<file path="src/rtl/ac_pkg.sv">
// Shared constants, FSM encoding and goto-table entry layout for the
// Aho-Corasick scan controller.
package ac_pkg;

    localparam int unsigned N_ENTRIES = 32;
    localparam int unsigned SW        = 8;
    localparam int unsigned CW        = 8;
    localparam int unsigned AW        = 5;
    localparam int unsigned HW        = $clog2(N_ENTRIES + 1);

    typedef enum logic [2:0] {
        S_IDLE,
        S_SCAN,
        S_FREQ,
        S_FWAIT,
        S_AREQ,
        S_AWAIT,
        S_EMIT
    } state_t;

    typedef struct packed {
        logic [SW-1:0] cur;
        logic [CW-1:0] chr;
        logic [SW-1:0] nxt;
    } goto_entry_t;

endpackage

</file>
<file path="src/rtl/ac_goto_scan.sv">
// Linear goto-table scanner: issues one read per cycle from entry 0 and
// compares each returning entry against (cur, chr); lowest hit wins.
module ac_goto_scan
    import ac_pkg::*;
(
    input  logic              clk,
    input  logic              rst,
    input  logic              start,
    input  logic [SW-1:0]     cur,
    input  logic [CW-1:0]     chr,
    input  goto_entry_t       entry,
    output logic              rd,
    output logic [AW-1:0]     addr,
    output logic              hit_c,
    output logic              done_c,
    output logic [SW-1:0]     nxt_c
);

    logic          issuing;
    logic          vld;
    logic          last;
    logic [AW-1:0] idx;
    logic          is_last_idx;

    assign is_last_idx = (idx == AW'(N_ENTRIES - 1));

    // vld marks that the entry bus carries the response to the previous read
    assign hit_c  = vld && (entry.cur == cur) && (entry.chr == chr);
    assign done_c = vld && last && !hit_c;
    assign nxt_c  = entry.nxt;
    assign rd     = issuing;
    assign addr   = idx;

    // A hit cancels further reads and drops the response already in flight
    always_ff @(posedge clk or negedge rst) begin
        if (!rst) begin
            idx     <= '0;
            issuing <= 1'b0;
            vld     <= 1'b0;
            last    <= 1'b0;
        end else if (start) begin
            idx     <= '0;
            issuing <= 1'b1;
            vld     <= 1'b0;
            last    <= 1'b0;
        end else if (hit_c) begin
            issuing <= 1'b0;
            vld     <= 1'b0;
            last    <= 1'b0;
        end else begin
            vld  <= issuing;
            last <= issuing && is_last_idx;
            if (issuing) begin
                idx     <= AW'(idx + AW'(1));
                issuing <= !is_last_idx;
            end
        end
    end

endmodule

</file>
<file path="src/rtl/ac_scan_ctrl.sv">
// Aho-Corasick character sequencer: goto scan, failure-link walk,
// accept lookup and one-cycle result pulse per accepted character.
module ac_scan_ctrl
    import ac_pkg::*;
(
    input  logic          clk,
    input  logic          rst,
    input  logic          in_valid,
    output logic          in_ready,
    input  logic [CW-1:0] in_char,
    output logic          tbl_rd,
    output logic [AW-1:0] tbl_addr,
    input  logic [SW-1:0] tbl_cur,
    input  logic [CW-1:0] tbl_chr,
    input  logic [SW-1:0] tbl_nxt,
    output logic          ft_rd,
    output logic [SW-1:0] ft_addr,
    input  logic [SW-1:0] ft_fail,
    input  logic          ft_acc,
    output logic          out_valid,
    output logic [SW-1:0] out_state,
    output logic          out_match,
    output logic          err
);

    state_t        state, state_nxt;
    logic [SW-1:0] cur, cur_nxt;
    logic [CW-1:0] chr, chr_nxt;
    logic [HW-1:0] hop, hop_nxt, hop_inc;
    logic          match, match_nxt;
    logic          err_nxt;
    logic          scan_start_c;
    logic          hit_c, done_c;
    logic [SW-1:0] scan_nxt_c;
    goto_entry_t   entry;

    assign entry   = '{cur: tbl_cur, chr: tbl_chr, nxt: tbl_nxt};
    assign hop_inc = HW'(hop + HW'(1));
    assign ft_addr = cur;

    ac_goto_scan u_scan (
        .clk    (clk),
        .rst    (rst),
        .start  (scan_start_c),
        .cur    (cur),
        .chr    (chr),
        .entry  (entry),
        .rd     (tbl_rd),
        .addr   (tbl_addr),
        .hit_c  (hit_c),
        .done_c (done_c),
        .nxt_c  (scan_nxt_c)
    );

    always_ff @(posedge clk or negedge rst) begin
        if (!rst) begin
            state     <= S_IDLE;
            cur       <= '0;
            chr       <= '0;
            hop       <= '0;
            match     <= 1'b0;
            err       <= 1'b0;
            in_ready  <= 1'b1;
            ft_rd     <= 1'b0;
            out_valid <= 1'b0;
            out_state <= '0;
            out_match <= 1'b0;
        end else begin
            state     <= state_nxt;
            cur       <= cur_nxt;
            chr       <= chr_nxt;
            hop       <= hop_nxt;
            match     <= match_nxt;
            err       <= err_nxt;
            in_ready  <= (state_nxt == S_IDLE);
            ft_rd     <= (state_nxt == S_FREQ) || (state_nxt == S_AREQ);
            out_valid <= (state == S_EMIT);
            if (state == S_EMIT) begin
                out_state <= cur;
                out_match <= match;
            end
        end
    end

    // Next-state and datapath updates
    always_comb begin
        state_nxt    = state;
        cur_nxt      = cur;
        chr_nxt      = chr;
        hop_nxt      = hop;
        match_nxt    = match;
        err_nxt      = err;
        scan_start_c = 1'b0;
        case (state)
            S_IDLE: begin
                if (in_valid) begin
                    chr_nxt      = in_char;
                    hop_nxt      = '0;
                    scan_start_c = 1'b1;
                    state_nxt    = S_SCAN;
                end
            end
            S_SCAN: begin
                if (hit_c) begin
                    cur_nxt   = scan_nxt_c;
                    state_nxt = S_AREQ;
                end else if (done_c) begin
                    if (cur == '0) begin
                        match_nxt = 1'b0;
                        state_nxt = S_EMIT;
                    end else begin
                        state_nxt = S_FREQ;
                    end
                end
            end
            S_FREQ: state_nxt = S_FWAIT;
            S_FWAIT: begin
                hop_nxt = hop_inc;
                // A runaway failure chain falls back to the root
                if (hop_inc == HW'(N_ENTRIES)) begin
                    err_nxt   = 1'b1;
                    cur_nxt   = '0;
                    match_nxt = 1'b0;
                    state_nxt = S_EMIT;
                end else begin
                    cur_nxt      = ft_fail;
                    scan_start_c = 1'b1;
                    state_nxt    = S_SCAN;
                end
            end
            S_AREQ:  state_nxt = S_AWAIT;
            S_AWAIT: begin
                match_nxt = ft_acc;
                state_nxt = S_EMIT;
            end
            S_EMIT:  state_nxt = S_IDLE;
            default: state_nxt = S_IDLE;
        endcase
    end

endmodule

</file>
<file path="config.mk">
export PLATFORM = asap7
export DESIGN_NAME = ac_scan_ctrl
export DESIGN_NICKNAME = d
export VERILOG_FILES = /design/src/rtl/ac_pkg.sv /design/src/rtl/ac_goto_scan.sv /design/src/rtl/ac_scan_ctrl.sv
export SDC_FILE = /design/constraint.sdc
export NUM_CORES = 1
export LEC_CHECK = 0
export BUFFER_PORTS_ARGS = -buffer_cell BUFx4_ASAP7_75t_R
export CAP_MARGIN = 10
export CORE_MARGIN = 1.2
export CORE_UTILIZATION = 61
export CORNER = TC
export CTS_BUF_LIST = BUFx2_ASAP7_75t_R
export DETAILED_ROUTE_END_ITERATION = 12
export PLACE_DENSITY = 0.89
export SYNTH_ARGS = -nofsm -noshare
export SYNTH_HDL_FRONTEND = slang
export SYNTH_SLANG_ARGS = --single-unit
</file>
<file path="constraint.sdc">
# times in ps, capacitances in fF
create_clock -name clk -period 674 [get_ports clk]
set_input_delay 134.8 -clock clk [delete_from_list [all_inputs] [get_ports clk]]
set_output_delay 134.8 -clock clk [all_outputs]
set_load 5 [all_outputs]
</file>
==> results of run 1 <==
[critical path: cells and delay by family]
kind / cells / cell delay, ps
buf+inv: 1 / 23
compound gates: 3 / 136
simple gates: 3 / 127
[sequential cells by signal (all words and copies together) (netlist names)]
| name | count |
|---|---|
| u_scan.last | 1 |
| u_scan.vld | 1 |
| hop | 6 |
| in_ready | 1 |
| state | 3 |
| u_scan.addr | 5 |
| u_scan.rd | 1 |
| out_state | 8 |
| chr | 8 |
| ft_rd | 1 |
| match | 1 |
| err | 1 |
| ft_addr | 8 |
| out_valid | 1 |
| out_match | 1 |
[stage by stage]
stage | cells | worst slack, ps | utilization
after floorplan | 322 | 299 | -
after global placement | 438 | 249 | 0.782
after detailed placement | 438 | 246 | 0.782
after CTS | 445 | 305 | 0.790
after global routing | 445 | 289 | 0.790
final | 445 | 300 | 0.790
[worst max-delay path by stage]
stage / from / endpoint / slack (ps) / cells after the start
6_report: tbl_cur[1] / ft_addr[6] / 300 / 7
5_1_grt: ft_addr[7] / ft_addr[4] / 289 / 6
4_1_cts: ft_addr[7] / ft_addr[4] / 305 / 6
3_5_place_dp: tbl_cur[4] / ft_addr[6] / 246 / 7
3_3_place_gp: tbl_cur[4] / ft_addr[6] / 249 / 7
2_1_floorplan: tbl_chr[4] / u_scan.addr[2] / 299 / 6
[final cells by class]
class,count,area (um^2),share of cell area
Clock buffer,6,0.437,0.00890
Clock inverter,1,0.0729,0.00148
Inverter,37,1.62,0.0329
Multi-Input combinational cell,179,18.3,0.372
Sequential cell,47,17.8,0.363
Tap cell,58,1.69,0.0344
Tie cell,47,2.06,0.0419
Timing Repair Buffer,70,7.14,0.145
[power by group through the flow]
stage / clock network, W / logic (W) / registers, W
CTS: 0.0000348 / 0.000224 / 0.000143
floorplan: 0 / 0.000186 / 0.000137
finish: 0.0000342 / 0.000225 / 0.000143
global route: 0.0000365 / 0.000234 / 0.000145
global placement: 0 / 0.000220 / 0.000145
detailed placement: 0 / 0.000223 / 0.000145
[placed cells by master (no fill, tap or decap), types with 2 or more instances in the layout]
master       netlist  routed
BUFx4              0      70
DFFASRHQNx1       47      47
TIEHIx1            1      47
INVx1             37      37
AO21x1            30      30
NOR2x1            24      24
OA21x2            17      17
AND3x1            14      14
NAND2x1           13      13
XNOR2x2           12      12
AND2x2            12      12
OR3x1             10      10
OAI21x1           10      10
BUFx2              7       6
OR4x1              5       5
OA211x2            5       5
OR5x1              3       3
AO22x1             3       3
OAI22x1            3       3
AOI21x1            3       3
OR2x2              2       2
AND4x1             2       2
AO21x2             2       2
NOR3x1             2       2
[kinds of logic (layout without fill, tap and decap cells)]
logic type,count (synthesis),in the layout,synth area share
simple gates,91,91,0.217
compound gates,76,76,0.204
buf+inv,49,114,0.0712
flops,47,47,0.458
xor+xnor,12,12,0.0495
other cells,1,47,0.00112
[routing by layer]
| metal | vias to the layer above | GRT usage |
|---|---|---|
| M1 | 1099 | - |
| M2 | 1554 | 0.199 |
| M3 | 227 | 0.194 |
| M4 | 46 | 0.0211 |
| M5 | 0 | 0.0361 |
| M6 | 0 | 0 |
| M7 | - | 0 |
==> flow_metrics.tcl, run 1 <==
set metrics [dict create \
    finalPower_w 0.000402 \
    max_freq_mhz 2670 \
    hold_buffers 0 \
    core_um2 62.2 \
    wl_m4_um 88 \
    clkTransAtPathRegs_ps 41 \
    cap_viol_max_count 0 \
    worstPathRequired_ps 724 \
    async_flop_share 1.00 \
    die_w_um 10.4 \
    ctsRootBufferMaster "BUFx2" \
    grt_pass1_wl_um 1310 \
    detail_route.first_pass.iterations 4 \
    worst_pin_slew_ps 157 \
    ys_ff_latch 47 \
    leakage_nw 37.4 \
    period_needed_ps 374 \
    initial_core_util 0.626 \
    whs_path_depth 2 \
    ios 71 \
    wl_per_cell_um 1.81 \
    finalCritPeriodShare 0.555 \
    nets 431 \
    r2r-start "ft_addr[7]" \
    yosys-top-cells-area "DFFASRHQNx1 (46%), AO21x1 (6.7%), NOR2x1 (5.4%), XNOR2x2 (4.9%), OA21x2 (4.5%)" \
    hold_violations 0 \
    drtIter0Drc 61 \
    cts_resized 0 \
    internal_power_w 0.000232 \
    post-route-drc-count 0 \
    m2_length_um 261 \
    p_switching_w 0.000170 \
    status "completed" \
    critPathArrivalTime_ps 424 \
    htreeDepth 2 \
    clock_latency_ps 55 \
    hold_start "u_scan.last" \
    ys_top_cells_by_count "DFFASRHQNx1 (47), INVx1 (37), AO21x1 (30)" \
    yosysTopAreaCellShare 0.458 \
    whs_ps 62.6 \
    detail-route-antenna-nets 0 \
    die-area_um2 108 \
    swShare 0.423 \
    num-fill-cells 320 \
    fin_skew_ps 6.53 \
    port_buffers 70 \
    top_layer "M5" \
    num_vias 2926 \
    yosysSeqAreaShare 0.458 \
    synth_top_area_cell "DFFASRHQNx1" \
    fin_area_um2 49.1 \
    numCtsBuffers 5 \
    r2r_end "ft_addr[6]" \
    r2r_cells 6 \
    routed_wl_um 805 \
    cts_tree "done" \
    drive_above_1_share 0.339 \
    p_clk_frac 0.085 \
    endpoint_kind "register" \
    rows 29 \
    rsz0062_at_grt "no" \
    grt_usage 0.0927 \
    setup_violations 0 \
    grt_pass1_vias 2791 \
    p_comb_frac 0.559 \
    m3_wirelength_um 407 \
    yosys_most_used_dff "DFFASRHQNx1" \
    antenna_cells 0 \
    synth_cell_types 33 \
    fin_setup_tns_ps 0 \
    p_per_area_nw_per_um2 8190 \
    synth_most_common_cell "DFFASRHQNx1" \
    hold_class "register to register" \
    slew_headroom 0.510 \
    cp-start-kind "input pin" \
    gr-total-overflow 0 \
    grt_start_max_net_pins 48 \
    slew_viol_final 0 \
    netlist_area_um2 38.9 \
    fp.dieH_um 10.4 \
    postPlaceCellArea_um2 48.6 \
    ir_drop_uv 2020 \
    crit_path_max_incr_delay_ps 80 \
    syn_to_final_growth_pct 26.2 \
    dp_hpwl_um 621 \
    cts_setup_buffers 0 \
    postSynthCellCount 276 \
    crit_chain "BUFx4, AO22x1, OR5x1, OR3x1, OAI21x1, NOR2x1, AO21x2" \
    min_to "state[0]" \
    synth_warnings 1 \
    place.gp.congestion 0.559 \
    drt-vias-per-instance 6.58 \
    reg2reg_slack_ps 300 \
    seqPwrFrac 0.356 \
    clock_sinks 47 \
    worst-path-max-fanout 16 \
    worstSetupPathType "input pin to register" \
    slowest_stage "OAI21x1" \
    clockBufferDepth 2 \
    syn_avg_cell_area_um2 0.141 \
]
Note: power is estimated with default switching activity, not from simulation.
==> run 2: changes to the inputs <==
ABC_AREA = 1   (was unset)
CORE_UTILIZATION = 57   (was 61)
PLACE_DENSITY = 0.83   (was 0.89)
clock period = 375 ps   (was 674 ps; I/O delays follow)
==> flow_metrics.tcl, run 2 <==
set metrics [dict create \
    ctsRootBufferMaster "BUFx2" \
    cts_tree "done" \
    max_freq_mhz 3080 \
    nets 473 \
    worst-path-max-fanout 12 \
    final_common_cell "BUFx4" \
    detail-route-antenna-nets 0 \
    status "completed" \
    syn_avg_cell_area_um2 0.142 \
    worst_pin_slew_ps 166 \
    period_needed_ps 325 \
    hold_violations 0 \
    detail_route.first_pass.iterations 2 \
    wl_m4_um 86 \
    rsz0062_at_grt "no" \
    grt_pass1_wl_um 1280 \
    cts_resized 0 \
    worstSetupPathType "register to register" \
    cp-start-kind "register" \
    async_flop_share 1.00 \
    drive_above_1_share 0.307 \
    num-fill-cells 377 \
    postSynthCellCount 309 \
    cts_setup_buffers 0 \
    core_um2 72.8 \
    drtIter0Drc 65 \
    ios 71 \
    m2_length_um 274 \
    grt_usage 0.0783 \
    yosysTopAreaCellShare 0.407 \
    slew_headroom 0.481 \
    yosys_most_used_dff "DFFASRHQNx1" \
    clock_latency_ps 55 \
    hold_buffers 0 \
    ir_drop_uv 2890 \
    clkTransAtPathRegs_ps 41 \
    slew_viol_final 0 \
    post-route-drc-count 0 \
    ys_top_cells_by_count "INVx1 (51), DFFASRHQNx1 (47), NOR2x1 (38)" \
    clock_sinks 47 \
    hold_class "input pin to asynchronous set/reset pin" \
    r2r-start "ft_addr[6]" \
    wl_per_cell_um 1.56 \
    pre_cts_ws_ps 41.1 \
    yosysSeqAreaShare 0.407 \
    final_cell_mix "BUFx4 (70), INVx1 (51), DFFASRHQNx1 (47), TIEHIx1 (47), NOR2x1 (38)" \
    syn_to_final_growth_pct 25.5 \
    synth_warnings 1 \
    setup_violations 0 \
    netlist_area_um2 43.8 \
    num_vias 2913 \
    leakage_nw 40.3 \
    synth_top_area_cell "DFFASRHQNx1" \
    die-area_um2 125 \
    synth_most_common_cell "INVx1" \
    drt-vias-per-instance 5.92 \
    fin_skew_ps 5.25 \
    crit_start "ft_addr[6]" \
    port_buffers 70 \
    endpoint_kind "register" \
    routed_wl_um 769 \
    worstPathRequired_ps 410 \
    fp.dieH_um 11.2 \
    yosys-top-cells-area "DFFASRHQNx1 (41%), NOR2x1 (7.6%), NAND2x1 (6.4%), XOR2x2 (5.9%), INVx1 (5.1%)" \
    m3_wirelength_um 354 \
    synth_cell_types 32 \
    rows 31 \
    clockBufferDepth 2 \
    r2r_end "ft_addr[1]" \
    grt_pass1_vias 2850 \
    fin_ws_ps 50.1 \
    r2r_cells 9 \
    grt_start_max_net_pins 48 \
    reg2reg_slack_ps 50 \
    htreeDepth 2 \
    initial_core_util 0.601 \
    whs_ps 32.0 \
    finalCritPeriodShare 0.866 \
    antenna_cells 0 \
    gr-total-overflow 0 \
    fin_setup_tns_ps 0 \
    cap_viol_max_count 0 \
    dp_hpwl_um 640 \
    critPathArrivalTime_ps 359 \
    place.gp.congestion 0.547 \
    p_per_area_nw_per_um2 13200 \
    numCtsBuffers 5 \
    ys_ff_latch 47 \
    die_w_um 11.2 \
]
==> run 2: cell types whose count changed after synthesis, moves of 6 or more <==
cell / previous run / this run
AND2x2: 12 / 6
AO21x1: 30 / 24
NAND2x1: 13 / 32
XOR2x2: 0 / 16
AO22x1: 3 / 9
INVx1: 37 / 51
AND3x1: 14 / 3
OA21x2: 17 / 2
OAI21x1: 10 / 19
OR3x1: 10 / 2
NOR2x1: 24 / 38
==> run 2: kinds of logic (layout without fill, tap and decap cells) <==
kind of cell,Yosys count,in the layout,synth area share
and+or+nand+nor,105,105,0.251
AOI/OAI and AO/OA,66,66,0.166
buffers and inverters,63,138,0.0756
DFF,47,47,0.407
xor gates and xnor gates,27,27,0.0996
other,1,47,0.000999
==> run 2: where the power goes <==
part | switching [W] | internal [W]
clock network | 0.0000444 | 0.0000195
logic | 0.000241 | 0.000193
registers | 0.0000518 | 0.000173
total | 0.000337 | 0.000386
==> run 2: final cells by class <==
type                            count  area (um^2)  share of cell area
Tie cell                           47         2.06              0.0374
Sequential cell                    47         17.8               0.324
Clock buffer                        7        0.510             0.00929
Clock inverter                      1       0.0583             0.00106
Inverter                           54         2.42              0.0441
Multi-Input combinational cell    198         22.6               0.411
Tap cell                           62         1.81              0.0329
Timing Repair Buffer               76         7.67               0.140
==> run 2: critical path, cell delays in order (launching register included) <==
cell	delay [ps]
DFFASRHQNx1	94
NAND2x1	33
OAI21x1	17
NOR2x1	18
NAND2x2	13
NOR2x2	14
NAND3x2	13
OAI21x1	65
NAND2x1	23
OAI21x1	12
==> run 2: metrics by stage <==
stage / utilization / total power [W] / area, um^2 / instances
2_1_floorplan: - / 0.000589 / 45.8 / 355
3_3_place_gp: 0.747 / 0.000660 / 54.4 / 484
3_5_place_dp: 0.747 / 0.000665 / 54.4 / 484
4_1_cts: 0.755 / 0.000728 / 54.9 / 492
5_1_grt: 0.755 / 0.000753 / 54.9 / 492
6_report: 0.755 / 0.000723 / 54.9 / 492
==> run 2: worst max-delay path by stage <==
stage	to	slack, ps
after floorplan	ft_addr[7]	83
after global placement	ft_addr[3]	43
after detailed placement	ft_addr[3]	41
after CTS	ft_addr[1]	50
after global routing	ft_addr[1]	39
final	ft_addr[1]	50
==> run 2: routing by layer <==
metal / part of all wire / up-vias / global-route usage
M7: 0 / - / 0
M6: 0 / 0 / 0
M5: 0.069 / 0 / 0.0351
M3: 0.46 / 186 / 0.150
M1: - / 1156 / -
M2: 0.36 / 1526 / 0.176
M4: 0.11 / 45 / 0.0229
==> run 3: changes to the inputs <==
CELL_PAD_IN_SITES_DETAIL_PLACEMENT = 1   (was unset)
CELL_PAD_IN_SITES_GLOBAL_PLACEMENT = 1   (was unset)
CORE_UTILIZATION = 45   (was 57)
PLACE_DENSITY = unset   (was 0.83)
PLACE_DENSITY_LB_ADDON = 0.1   (was unset)
==> flow_metrics.tcl, run 3 (synthesis results as in run 2) <==
set metrics [dict create \
    swShare 0.473 \
    numCtsBuffers 5 \
    worstSetupPathType "register to register" \
    rsz0062_at_grt "no" \
    grt_start_max_net_pins 48 \
    core_um2 92.4 \
    worst-path-max-fanout 12 \
    clockBufferDepth 2 \
    max_freq_mhz 3170 \
    leakage_nw 40.2 \
    port_buffers 70 \
    gr-total-overflow 0 \
    num-fill-cells 718 \
    worstPathRequired_ps 412 \
    grt_usage 0.0724 \
    clkTransAtPathRegs_ps 45 \
    status "completed" \
    cts_tree "done" \
    clock_sinks 47 \
    wl_per_cell_um 1.74 \
    drt-vias-per-instance 5.92 \
    drtIter0Drc 67 \
    ios 71 \
    r2r_cells 9 \
    stdcell_count 498 \
    critPathArrivalTime_ps 352 \
    p_comb_frac 0.596 \
    clock_latency_ps 58 \
    place.gp.congestion 0.551 \
    drive_above_1_share 0.304 \
    endpoint_kind "register" \
    final_common_cell "BUFx4" \
    path_buf_inv 1 \
    antenna_cells 0 \
    grt_pass1_vias 3096 \
    final_cell_mix "BUFx4 (70), INVx1 (51), DFFASRHQNx1 (47), TIEHIx1 (47), NOR2x1 (38)" \
    detail_route.first_pass.iterations 2 \
    slew_viol_final 0 \
    routed_wl_um 865 \
    rows 35 \
    cts_setup_buffers 0 \
    htreeDepth 2 \
    hold_buffers 0 \
    setup_violations 0 \
    p_per_area_nw_per_um2 13200 \
    initial_core_util 0.474 \
    post-route-drc-count 0 \
    cap_viol_max_count 0 \
    fp.dieH_um 12.3 \
    p_clk_frac 0.094 \
    cts_resized 0 \
    worst_pin_slew_ps 167 \
    crit_chain "XOR2x1, AND2x2, NAND2x2, NOR2x2, NAND3x2, OAI21x1, BUFx6f, NAND2x1, OAI21x1" \
    die-area_um2 150 \
    detail-route-antenna-nets 0 \
    period_needed_ps 316 \
    slew_headroom 0.477 \
    crit_family "flip-flops" \
    grt_pass1_wl_um 1420 \
    hold_class "input pin to asynchronous set/reset pin" \
    finalCritPeriodShare 0.841 \
    syn_to_final_growth_pct 25.8 \
    internal_power_w 0.000384 \
    die_w_um 12.3 \
    ctsRootBufferMaster "BUFx2" \
    slowest_stage "DFFASRHQNx1" \
    fin_skew_ps 6.60 \
    num_vias 2950 \
    crit_path_max_incr_delay_ps 90 \
    critPathMostFrequentCell "OAI21x1" \
    dp_hpwl_um 694 \
    ir_drop_uv 3990 \
    fin_setup_tns_ps 0 \
    seqPwrFrac 0.310 \
    cp-start-kind "register" \
    p_switching_w 0.000345 \
    path_depth 9 \
    nets 471 \
    hold_violations 0 \
    dp_cells 490 \
]
[run 3: cell count changes in the layout (fill, tap and decap cells not counted)]
cell,before,now
BUFx6f,0,1
BUFx2,7,6
BUFx3,6,3
INVx5,0,1
[run 3: path summary, 6_finish.rpt]
path / start / endpoint / slack, ps
setup / recovery: ft_addr[5] / ft_addr[0] / 59
hold / removal: rst / hop[1] / 30
setup reg to reg: ft_addr[5] / ft_addr[0] / 59
hold reg to reg: err / err / 54
max in group asynchronous: rst / in_ready / 287
min in group clk: in_char[0] / chr[0] / 37
[run 3: power groups by stage]
stage,sequential (W),clock [W],combinational [W]
6_report,0.000226,0.0000685,0.000434
3_3_place_gp,0.000230,0,0.000431
5_1_grt,0.000230,0.0000741,0.000456
4_1_cts,0.000226,0.0000707,0.000438
2_1_floorplan,0.000218,0,0.000371
3_5_place_dp,0.000231,0,0.000436
[run 3: cell type report]
class | count | area, um^2 | area share
Multi-Input combinational cell | 198 | 22.6 | 0.410
Timing Repair Buffer | 74 | 7.55 | 0.137
Tie cell | 47 | 2.06 | 0.0373
Clock inverter | 2 | 0.160 | 0.00291
Tap cell | 70 | 2.04 | 0.0371
Sequential cell | 47 | 17.8 | 0.323
Inverter | 54 | 2.42 | 0.0439
Clock buffer | 6 | 0.437 | 0.00794
[run 3: worst register-to-register path, delay by kind of cell, from the launching register on]
family | cells | stage delay (ps)
simple gates | 5 | 85
xor+xnor | 1 | 36
buf+inv | 1 | 37
flops | 1 | 90
compound gates | 2 | 46
[run 3: stage by stage]
stage                     hold slack (ps)  cell area, um^2  setup slack (ps)   util  total power [W]
after floorplan                      48.3             45.8              83.1      -         0.000589
after global placement               56.1             54.5              51.6  0.590         0.000661
after detailed placement             56.2             54.5              48.0  0.590         0.000667
after CTS                            31.2             55.1              63.2  0.596         0.000735
after global routing                 27.7             55.1              49.6  0.596         0.000760
final                                30.5             55.1              59.5  0.596         0.000728
[run 3: routing by layer]
layer / up-vias / global-route usage / wire (um)
M5: 0 / 0.0329 / 63
M1: 1152 / - / -
M6: 0 / 0 / 0
M7: - / 0 / 0
M2: 1614 / 0.152 / 321
M4: 53 / 0.0178 / 51
M3: 131 / 0.150 / 428
